[config.mk]
export PLATFORM = ihp-sg13g2
export DESIGN_NAME = mul_div_unit_flat
export DESIGN_NICKNAME = d
export VERILOG_FILES = /design/src/rtl/mul_div_if.sv /design/src/rtl/mul_div_unit.sv /design/src/flat_wrapper.sv
export SDC_FILE = /design/constraint.sdc
export NUM_CORES = 2
export LEC_CHECK = 0
export BUFFER_PORTS_ARGS = -buffer_cell sg13g2_buf_4
export CAP_MARGIN = 20
export CORE_UTILIZATION = 35
export CTS_CLUSTER_SIZE = 5
export DETAILED_ROUTE_END_ITERATION = 8
export PLACE_DENSITY = 0.54
export SETUP_SLACK_MARGIN = 0.2
export SLEW_MARGIN = 25
export SYNTH_ARGS = -nofsm -noshare
export SYNTH_HDL_FRONTEND = slang
export SYNTH_SLANG_ARGS = --single-unit
[constraint.sdc]
create_clock -name clk -period 6.3 [get_ports clk]
set_clock_uncertainty 0.05 [all_clocks]
set_input_delay 0.315 -clock clk [delete_from_list [all_inputs] [get_ports clk]]
set_output_delay 0.315 -clock clk [all_outputs]
set_load 0.05 [all_outputs]
[src/rtl/mul_div_if.sv]
// mul_div_if: request/response handshake bundle between the reservation station, the mul/div unit and the CDB arbiter
interface mul_div_if #(
    parameter int XLEN  = 32,
    parameter int TAG_W = 6
);
    logic             req_valid;
    logic             req_ready;
    logic [2:0]       req_op;
    logic [XLEN-1:0]  req_a;
    logic [XLEN-1:0]  req_b;
    logic [TAG_W-1:0] req_tag;
    logic             resp_valid;
    logic             resp_ready;
    logic [TAG_W-1:0] resp_tag;
    logic [XLEN-1:0]  resp_result;

    modport master (
        output req_valid, req_op, req_a, req_b, req_tag, resp_ready,
        input  req_ready, resp_valid, resp_tag, resp_result
    );

    modport slave (
        input  req_valid, req_op, req_a, req_b, req_tag, resp_ready,
        output req_ready, resp_valid, resp_tag, resp_result
    );
endinterface

[src/rtl/mul_div_unit.sv]
// mul_div_unit: tagged RV-M multiply pipeline plus iterative restoring divider with flush and backpressure
module mul_div_unit #(
    parameter int XLEN       = 32,
    parameter int MUL_STAGES = 3,
    parameter int TAG_W      = 6
) (
    input logic     clk,
    input logic     rst_n,
    input logic     flush,
    mul_div_if.slave bus
);
    localparam int CW = $clog2(XLEN) + 1;
    localparam logic [CW-1:0] LAST = CW'(XLEN - 1);

    typedef enum logic [1:0] {IDLE, CALC, DONE} state_t;

    state_t                 state;
    logic [CW-1:0]          cnt;
    logic [XLEN-1:0]        dq, dr, dd, dres;
    logic                   neg_q, neg_r, is_rem;
    logic [TAG_W-1:0]       dtag;
    logic [MUL_STAGES-1:0]  mv;
    logic [TAG_W-1:0]       mt [MUL_STAGES];
    logic [XLEN-1:0]        md [MUL_STAGES];

    logic                   div_done, mul_last, mul_adv, req_fire, mul_acc, div_acc, div_pop;
    logic                   sa, sb, d_signed, a_neg, b_neg, b_zero, ovf, ge;
    logic [2*XLEN-1:0]      prod;
    logic [XLEN-1:0]        mres, abs_a, abs_b, q_nx, r_nx, q_fix, r_fix;
    logic [XLEN:0]          rr, rs;

    assign div_done = state == DONE;
    assign mul_last = mv[MUL_STAGES-1];
    // The whole pipe stalls only when its last stage holds a result that is not leaving this cycle.
    assign mul_adv  = !mul_last || (bus.resp_ready && !div_done && !flush);
    assign bus.req_ready = !flush && (bus.req_op[2] ? state == IDLE : mul_adv);
    assign req_fire = bus.req_valid && bus.req_ready;
    assign mul_acc  = req_fire && !bus.req_op[2];
    assign div_acc  = req_fire && bus.req_op[2];
    assign div_pop  = div_done && bus.resp_ready && !flush;

    // Divider DONE outranks the multiply pipe; outputs read zero when nothing is presented.
    assign bus.resp_valid  = div_done || mul_last;
    assign bus.resp_tag    = div_done ? dtag : mul_last ? mt[MUL_STAGES-1] : '0;
    assign bus.resp_result = div_done ? dres : mul_last ? md[MUL_STAGES-1] : '0;

    // Operands are sign- or zero-extended to 2*XLEN so a single unsigned multiply covers all four ops.
    assign sa   = !(bus.req_op[1] && bus.req_op[0]);
    assign sb   = !bus.req_op[1];
    assign prod = {{XLEN{sa && bus.req_a[XLEN-1]}}, bus.req_a} * {{XLEN{sb && bus.req_b[XLEN-1]}}, bus.req_b};
    assign mres = bus.req_op[1:0] == 2'd0 ? prod[XLEN-1:0] : prod[2*XLEN-1:XLEN];

    assign d_signed = !bus.req_op[0];
    assign a_neg    = d_signed && bus.req_a[XLEN-1];
    assign b_neg    = d_signed && bus.req_b[XLEN-1];
    assign abs_a    = a_neg ? -bus.req_a : bus.req_a;
    assign abs_b    = b_neg ? -bus.req_b : bus.req_b;
    assign b_zero   = bus.req_b == '0;
    assign ovf      = d_signed && bus.req_a == {1'b1, {(XLEN-1){1'b0}}} && bus.req_b == '1;

    // One restoring step: shift the next dividend bit into the partial remainder and try a subtract.
    assign rr    = {dr, dq[XLEN-1]};
    assign rs    = rr - {1'b0, dd};
    assign ge    = !rs[XLEN];
    assign r_nx  = ge ? rs[XLEN-1:0] : rr[XLEN-1:0];
    assign q_nx  = {dq[XLEN-2:0], ge};
    assign q_fix = neg_q ? -q_nx : q_nx;
    assign r_fix = neg_r ? -r_nx : r_nx;

    // Multiply pipe: valid/tag/result shift together, frozen as a whole when the output is blocked.
    always_ff @(posedge clk or negedge rst_n) begin
        if (!rst_n) begin
            mv <= '0;
            for (int i = 0; i < MUL_STAGES; i++) begin
                mt[i] <= '0;
                md[i] <= '0;
            end
        end else if (flush) begin
            mv <= '0;
        end else if (mul_adv) begin
            for (int i = MUL_STAGES - 1; i > 0; i--) begin
                mv[i] <= mv[i-1];
                mt[i] <= mt[i-1];
                md[i] <= md[i-1];
            end
            mv[0] <= mul_acc;
            mt[0] <= bus.req_tag;
            md[0] <= mres;
        end
    end

    // Divider FSM: special cases finish at once, otherwise XLEN restoring steps with sign fix-up on the last one.
    always_ff @(posedge clk or negedge rst_n) begin
        if (!rst_n) begin
            state  <= IDLE;
            cnt    <= '0;
            dq     <= '0;
            dr     <= '0;
            dd     <= '0;
            dres   <= '0;
            neg_q  <= 1'b0;
            neg_r  <= 1'b0;
            is_rem <= 1'b0;
            dtag   <= '0;
        end else if (flush) begin
            state <= IDLE;
            cnt   <= '0;
        end else begin
            case (state)
                IDLE: if (div_acc) begin
                    dtag   <= bus.req_tag;
                    is_rem <= bus.req_op[1];
                    cnt    <= '0;
                    if (b_zero || ovf) begin
                        dres  <= bus.req_op[1] ? (b_zero ? bus.req_a : '0) : (b_zero ? '1 : bus.req_a);
                        state <= DONE;
                    end else begin
                        dq    <= abs_a;
                        dr    <= '0;
                        dd    <= abs_b;
                        neg_q <= a_neg ^ b_neg;
                        neg_r <= a_neg;
                        state <= CALC;
                    end
                end
                CALC: begin
                    dq  <= q_nx;
                    dr  <= r_nx;
                    cnt <= cnt + CW'(1);
                    if (cnt == LAST) begin
                        dres  <= is_rem ? r_fix : q_fix;
                        state <= DONE;
                    end
                end
                DONE: if (div_pop) state <= IDLE;
                default: state <= IDLE;
            endcase
        end
    end
endmodule

[src/flat_wrapper.sv]
// flat-port wrapper written by rule: the top's interface ports become plain ports
module mul_div_unit_flat 
#(
    parameter int XLEN       = 32,
    parameter int MUL_STAGES = 3,
    parameter int TAG_W      = 6
)
  (clk, rst_n, flush, bus_req_valid, bus_req_op, bus_req_a, bus_req_b, bus_req_tag, bus_resp_ready, bus_req_ready, bus_resp_valid, bus_resp_tag, bus_resp_result);
  mul_div_if #(.XLEN(XLEN), .TAG_W(TAG_W)) bus_i ();
  input logic clk;
  input logic rst_n;
  input logic flush;
  input wire logic [$bits(bus_i.req_valid)-1:0] bus_req_valid;
  input wire logic [$bits(bus_i.req_op)-1:0] bus_req_op;
  input wire logic [$bits(bus_i.req_a)-1:0] bus_req_a;
  input wire logic [$bits(bus_i.req_b)-1:0] bus_req_b;
  input wire logic [$bits(bus_i.req_tag)-1:0] bus_req_tag;
  input wire logic [$bits(bus_i.resp_ready)-1:0] bus_resp_ready;
  output wire logic [$bits(bus_i.req_ready)-1:0] bus_req_ready;
  output wire logic [$bits(bus_i.resp_valid)-1:0] bus_resp_valid;
  output wire logic [$bits(bus_i.resp_tag)-1:0] bus_resp_tag;
  output wire logic [$bits(bus_i.resp_result)-1:0] bus_resp_result;
  assign bus_i.req_valid = bus_req_valid;
  assign bus_i.req_op = bus_req_op;
  assign bus_i.req_a = bus_req_a;
  assign bus_i.req_b = bus_req_b;
  assign bus_i.req_tag = bus_req_tag;
  assign bus_i.resp_ready = bus_resp_ready;
  assign bus_req_ready = bus_i.req_ready;
  assign bus_resp_valid = bus_i.resp_valid;
  assign bus_resp_tag = bus_i.resp_tag;
  assign bus_resp_result = bus_i.resp_result;
  mul_div_unit #(.XLEN(XLEN), .MUL_STAGES(MUL_STAGES), .TAG_W(TAG_W)) u_core (.clk(clk), .rst_n(rst_n), .flush(flush), .bus(bus_i));
endmodule
Word level (Yosys, flattened, before mapping)
Index checks and enable logic that the tools add are counted.
{"block": "totals", "regBits": 262, "output_inout_bits": 40}
{"block": "classes", "n_addsub": 6, "mul": 1, "eq_ne": 12, "mux": 36, "bitwise_logic": 3, "n_reduce_logical": 39}
{"cell": "32-bit 2-to-1 mux", "count": 19}
{"cell": "32-bit case mux with 2 select lines", "count": 3}
{"cell": "32-bit negator", "count": 4}
{"cell": "32-bit == test (second input constant)", "count": 2}
{"cell": "33-bit by 33-bit multiplier with 64-bit output", "count": 1}
{"cell": "33-bit by 32-bit subtractor with 33-bit output", "count": 1}
{"cell": "32-bit logical NOT", "count": 1}
{"cell": "6-bit 2-to-1 mux", "count": 4}
{"cell": "1-bit logical AND", "count": 15}
{"cell": "6-bit case mux with 2 select lines", "count": 1}
{"cell": "2-bit 2-to-1 mux", "count": 5}
{"cell": "1-bit logical NOT", "count": 8}
{"cell": "4-bit AND reduction", "count": 2}
{"cell": "6-bit by 1-bit adder with 6-bit output (second input constant)", "count": 1}
{"cell": "6-bit by 5-bit == test with 1-bit output (second input constant)", "count": 1}
{"cell": "3-bit 2-to-1 mux", "count": 2}
{"cell": "3-bit by 2-bit inequality test with 1-bit output (second input constant)", "count": 2}
{"cell": "2-bit case mux with 3 select lines", "count": 1}
{"cell": "3-bit AND reduction", "count": 2}
{"cell": "5-bit AND reduction", "count": 1}
{"cell": "2-bit logical NOT", "count": 2}
{"cell": "2-bit by 1-bit inequality test with 1-bit output (second input constant)", "count": 2}
{"cell": "2-bit inequality test (second input constant)", "count": 2}
{"cell": "2-bit AND reduction", "count": 2}
{"cell": "9 further kinds", "count": 13}

Depth between registers and ports, before layout
{"block": "logic_depth", "word_depth": 12, "mapped_depth": 47, "ltp_nobuf": 33}

Least setup slack after synthesis
Ideal clock, no wire load.
{"block": "synth_path", "kind": "input-to-reg", "startpoint": "input bus_req_b[1]", "endpoint": "register u_core.md[94] (netlist bit)", "setup_ps": 127, "t_arrival_ps": 4950, "required_time_ps": 6123, "setup_slack_ps": 1173, "stages": 41, "path_buffers": 9, "cell_sequence": "buf_4 -> buf_4 -> buf_4 -> nand2_1 -> xnor2_1 -> xnor2_1 -> or2_1 -> a221oi_1 -> xnor2_1 -> xor2_1 -> xnor2_1 -> buf_2 -> xor2_1 -> xor2_1 -> xnor2_1 -> xnor2_1 -> buf_2 -> xnor2_1 -> [5 not listed] -> a21o_1 -> or4_1 -> a221oi_1 -> o21ai_1 -> a21o_2 -> a221oi_1 -> o21ai_1 -> buf_2 -> a221oi_1 -> o21ai_1 -> buf_2 -> a21o_2 -> a21oi_2 -> o21ai_1 -> a21oi_2 -> or3_1 -> a21oi_2 -> o21ai_1"}
{"block": "synth_via", "elab_chain_cells": 2}
{"element": "start, declared", "line_no": "flat_wrapper.sv:16", "text": "input wire logic [$bits(bus_i.req_b)-1:0] bus_req_b;"}
{"element": "33-bit by 33-bit multiplier with 64-bit output", "line_no": "mul_div_unit.sv:50", "text": "assign prod = {{XLEN{sa && bus.req_a[XLEN-1]}}, bus.req_a} * {{XLEN{sb && bus.req_b[XLEN-1]}}, bus.req_b};"}
{"element": "32-bit 2-to-1 mux", "line_no": "mul_div_unit.sv:51", "text": "assign mres = bus.req_op[1:0] == 2'd0 ? prod[XLEN-1:0] : prod[2*XLEN-1:XLEN];"}
{"element": "end signal, assigned by index", "line_no": "mul_div_unit.sv:84", "text": "md[i] <= md[i-1];"}
{"element": "end, declared", "line_no": "mul_div_unit.sv:24", "text": "logic [XLEN-1:0] md [MUL_STAGES];"}
No other way between the ends.
A chain may end at the register's enable or synchronous reset.

Worst setup path in the final report
{"block": "layout_path", "startpoint": "input bus_req_a[5]", "endpoint": "register u_core.md[91] (netlist bit)"}
{"block": "layout_via", "elab_chain_cells": 2}
{"element": "start, declared", "line_no": "flat_wrapper.sv:15", "text": "input wire logic [$bits(bus_i.req_a)-1:0] bus_req_a;"}
{"element": "33-bit by 33-bit multiplier with 64-bit output", "line_no": "mul_div_unit.sv:50"}
{"element": "32-bit 2-to-1 mux", "line_no": "mul_div_unit.sv:51"}
No other way between the ends.

==> metrics.txt <==
# TYPE chip_impl_metric gauge
chip_impl_info{name="run_status",value="finished, violations left"} 1
chip_impl_info{name="failing_checks",value="max-fanout violations"} 1
chip_impl_metric{name="post_synthesis_net_count",unit=""} 11700
chip_impl_metric{name="metal4_length",unit="µm"} 14900
chip_impl_metric{name="period_needed",unit="ns"} 6.00
chip_impl_metric{name="final-max-slew-violation-count",unit=""} 0
chip_impl_metric{name="grt_start_max_net_pins",unit=""} 9
chip_impl_metric{name="initial_utilization",unit="%"} 35.3
chip_impl_metric{name="grt_antenna_before_repair",unit=""} 1
chip_impl_metric{name="worst-slew-pin-transition",unit="ns"} 0.532
chip_impl_info{name="critical_path_class",value="in2reg"} 1
chip_impl_metric{name="first_pass_iters",unit=""} 5
chip_impl_metric{name="numClockSinks",unit=""} 262
chip_impl_metric{name="setup_ws",unit="ns"} 0.299
chip_impl_metric{name="fmax",unit="GHz"} 0.167
chip_impl_metric{name="core_region_area",unit="µm²"} 368000
chip_impl_info{name="path_common_cell",value="sg13g2_xnor2_1"} 1
chip_impl_metric{name="path_clk_slew",unit="ns"} 0.02
chip_impl_metric{name="die_x",unit="µm"} 644
chip_impl_metric{name="final_global_route_overflow_total",unit=""} 0
chip_impl_metric{name="timing_hold_violations_final",unit=""} 0
chip_impl_metric{name="postSynthAreaPerCell",unit="µm²"} 11.2
chip_impl_metric{name="wire_per_inst",unit="µm"} 28.2
chip_impl_metric{name="timing.critical_path.required",unit="ns"} 6.43
chip_impl_metric{name="deepest_clock_path_buffer_count",unit=""} 3
chip_impl_metric{name="crit_path_max_incr_delay",unit="ns"} 0.30
chip_impl_metric{name="clk-insertion-delay-late",unit="ns"} 0.29
chip_impl_metric{name="tritoncts.num_buffers",unit=""} 62
chip_impl_info{name="tritoncts",value="built"} 1
chip_impl_metric{name="yosysSeqAreaShare",unit="%"} 9.89
chip_impl_metric{name="area_growth",unit="%"} 1.63
chip_impl_info{name="worst_setup_path_endpoint",value="u_core.md[91]$_DFFE_PN0P_"} 1
chip_impl_info{name="worstReg2RegEnd",value="u_core.dres[31]$_DFFE_PN0P_"} 1
chip_impl_metric{name="n_tap_cell",unit=""} 0
chip_impl_metric{name="crit_fanout",unit=""} 8
chip_impl_metric{name="place.gp.congestion",unit=""} 0.506
chip_impl_metric{name="post_synth_num_cell_types",unit=""} 39
chip_impl_metric{name="min_period_over_period",unit="%"} 95.3
chip_impl_metric{name="postSynthRegisterBits",unit=""} 262
chip_impl_metric{name="placement.io_buffers",unit=""} 117
chip_impl_metric{name="dpl_cell_area",unit="µm²"} 126000
chip_impl_info{name="main_area_contributors_after_synthesis",value="sg13g2_xnor2_1 20%, sg13g2_nand2_1 11%, sg13g2_dfrbpq_1 9.9%, sg13g2_o21ai_1 8.8%, sg13g2_xor2_1 6.8%"} 1
chip_impl_metric{name="stdcell_area",unit="µm²"} 132000
chip_impl_metric{name="r2r_setup_slack",unit="ns"} 0.59
chip_impl_info{name="worstSetupEndpointType",value="flop"} 1
chip_impl_metric{name="cts.hold.buffers_added",unit=""} 0
chip_impl_metric{name="routedLengthmetal2",unit="µm"} 158000
chip_impl_metric{name="place_ws",unit="ns"} -0.240
chip_impl_metric{name="globalRouteTotalUtil",unit="%"} 9.84
chip_impl_info{name="final_common_cell",value="sg13g2_nand2_1"} 1
chip_impl_info{name="critical_path_launch_point",value="bus_req_a[5]"} 1
chip_impl_metric{name="headroom_to_the_max_slew_limit",unit="%"} 78.8
chip_impl_metric{name="metal3WireLength",unit="µm"} 161000
chip_impl_metric{name="detail_route.vias_per_cell",unit=""} 6.31
chip_impl_metric{name="synth_cells",unit=""} 11600
chip_impl_info{name="setup_repair_after_global_routing_missed_its_margin",value="yes"} 1
chip_impl_metric{name="fp.dieArea",unit="µm²"} 415000
chip_impl_metric{name="fillers",unit=""} 24800
chip_impl_info{name="setup.worst_path.start_class",value="input port"} 1
chip_impl_metric{name="worst-r2r-cell-count",unit=""} 35
chip_impl_metric{name="htreeDepth",unit=""} 3
chip_impl_metric{name="synthesis.area",unit="µm²"} 130000
chip_impl_metric{name="grt_first_pass_wirelength",unit="µm"} 489000
chip_impl_metric{name="fin_nets",unit=""} 11900
chip_impl_metric{name="drc",unit=""} 0
chip_impl_metric{name="drive_gt1_share",unit="%"} 5.31
chip_impl_metric{name="setup_viol",unit=""} 0
chip_impl_metric{name="std_cell_rows",unit=""} 160
chip_impl_info{name="worst_hold_path_type",value="in2reg"} 1
chip_impl_info{name="synth_area_leader_cell",value="sg13g2_xnor2_1"} 1
chip_impl_metric{name="yosysWarnings",unit=""} 1
chip_impl_metric{name="post-dp-hpwl",unit="µm"} 287000
chip_impl_metric{name="post-route-util",unit="%"} 35.8
chip_impl_metric{name="vias_in_the_first_global_route",unit=""} 70400
chip_impl_metric{name="boundaryPins",unit=""} 118
chip_impl_metric{name="wl_final",unit="µm"} 334000
chip_impl_metric{name="num_vias",unit=""} 74600
chip_impl_metric{name="arrival",unit="ns"} 6.13
chip_impl_info{name="r2r_start",value="u_core.dq[31]$_DFFE_PN0P_"} 1
chip_impl_metric{name="netlist.area_leader.share",unit="%"} 20.2
chip_impl_info{name="final_cell_mix",value="1893 x sg13g2_nand2_1, 1810 x sg13g2_xnor2_1, 1262 x sg13g2_o21ai_1, 1134 x sg13g2_buf_1, 811 x sg13g2_nor2_1"} 1
chip_impl_metric{name="pins_over_their_fanout_limit",unit=""} 1
chip_impl_metric{name="max-cap-violations",unit=""} 0
chip_impl_metric{name="first_iteration_detailed_routing_drc_count",unit=""} 4494
chip_impl_metric{name="antenna_violating_nets_left",unit=""} 0
chip_impl_metric{name="die_height",unit="µm"} 644
chip_impl_info{name="cts_root_buf",value="sg13g2_buf_16"} 1
chip_impl_info{name="critical_path.slowest_cell",value="sg13g2_xor2_1"} 1
[registers in the layout, indices dropped and copies added, names as in the netlist]
signal and count:
u_core.state 2, u_core.dtag 6, u_core.neg_r 1, u_core.dq 32, u_core.neg_q 1, u_core.md 96, u_core.mv 3, u_core.dres 32
u_core.mt 18, u_core.is_rem 1, u_core.dd 32, u_core.dr 32, u_core.cnt 6
[layout make-up]
type	count	area, µm²	share of cell area [%]
multi-input cells	9620	101000	76.2
repair buffers	1596	14100	10.7
flip-flops and latches	262	12800	9.73
clock buffers	66	2970	2.25
inverters	274	1500	1.14
diodes	1	5.44	0.00413
[routing by layer]
metal   track usage, %  up-vias  part of all wire (%)
Metal5               0        -                 0.089
Metal4           0.186       27                   4.5
Metal1               -    38400                     -
Metal3            17.6     2147                    48
Metal2            21.9    34100                    47
[critical path: cells and delay by family]
family | cells | cell delay (ns)
buffers and inverters | 6 | 0.82
AOI/OAI and AO/OA | 11 | 1.54
xor gates and xnor gates | 12 | 2.23
and+or+nand+nor | 9 | 1.21
[metrics by stage]
stage               hold slack (ns)  std cells  TNS, ns
global placement              0.224      11400   -0.202
detailed placement            0.226      11400   -0.529
global route                 0.0866      11800        0
finish                        0.150      11800        0
floorplan                     0.212      11600        0
CTS                          0.0916      11500        0
[cells in the mapped netlist]
library cell and count:
sg13g2_o21ai_1 1262, sg13g2_buf_2 243, sg13g2_a221oi_1 99, sg13g2_nor2b_2 1, sg13g2_nand3b_1 33, sg13g2_nand2_2 2
sg13g2_and3_2 1, sg13g2_inv_1 273, sg13g2_nand4_1 234, sg13g2_buf_4 143, sg13g2_buf_1 878, sg13g2_a21oi_2 10
sg13g2_xnor2_1 1810, sg13g2_buf_8 169, sg13g2_or4_1 19, sg13g2_nor2_1 819, sg13g2_buf_16 13, sg13g2_nand3_1 214
sg13g2_a21o_2 2, sg13g2_dfrbpq_1 262, sg13g2_nor2_2 7, sg13g2_nor4_2 5, sg13g2_nor2b_1 161, sg13g2_a21oi_1 722
sg13g2_mux2_1 126, sg13g2_inv_2 1, sg13g2_or3_1 81, sg13g2_nor3_1 139, sg13g2_nand2b_1 204, sg13g2_or2_1 250
sg13g2_xor2_1 605, sg13g2_nor3_2 3, sg13g2_and3_1 86, sg13g2_and4_1 34, sg13g2_nor4_1 27, sg13g2_and2_1 264
sg13g2_a21o_1 263, sg13g2_a22oi_1 239, sg13g2_nand2_1 1898
[cells by family (layout without fill, tap and decap cells)]
| kind of cell | Yosys count | after routing | share of synthesized area [%] |
|---|---|---|---|
| other cells | 0 | 1 | 0 |
| flops | 262 | 262 | 9.89 |
| simple gates | 4482 | 4482 | 28.8 |
| xor+xnor | 2415 | 2415 | 27.0 |
| mux | 126 | 126 | 1.76 |
| buf+inv | 1720 | 1936 | 12.9 |
| compound gates | 2597 | 2597 | 19.7 |
[timing repair]
item | 4_1_cts | 5_1_grt
gates resized for setup | 1 | 173
setup buffers | 2 | 332
endpoints found under the setup margin | 2 | 83
pin swaps | 3 | 267
hold endpoints to repair | 0 | 0
gates cloned | 0 | 0
[worst min path at each step]
stage / startpoint / to / slack, ns / cells after the start
after floorplan: u_core.md[70]$_DFFE_PN0P_ / u_core.md[70]$_DFFE_PN0P_ / 0.21 / 2
after global placement: u_core.md[65]$_DFFE_PN0P_ / u_core.md[65]$_DFFE_PN0P_ / 0.22 / 2
after detailed placement: u_core.md[72]$_DFFE_PN0P_ / u_core.md[72]$_DFFE_PN0P_ / 0.23 / 2
after CTS: flush / u_core.mv[2]$_DFFE_PN0P_ / 0.09 / 2
after global routing: bus_req_tag[2] / u_core.dtag[2]$_DFFE_PN0P_ / 0.09 / 2
final: flush / u_core.mv[2]$_DFFE_PN0P_ / 0.15 / 2
Power is not shown: default switching activity piles up to over one toggle a cycle in this logic, so the estimate is an artifact.
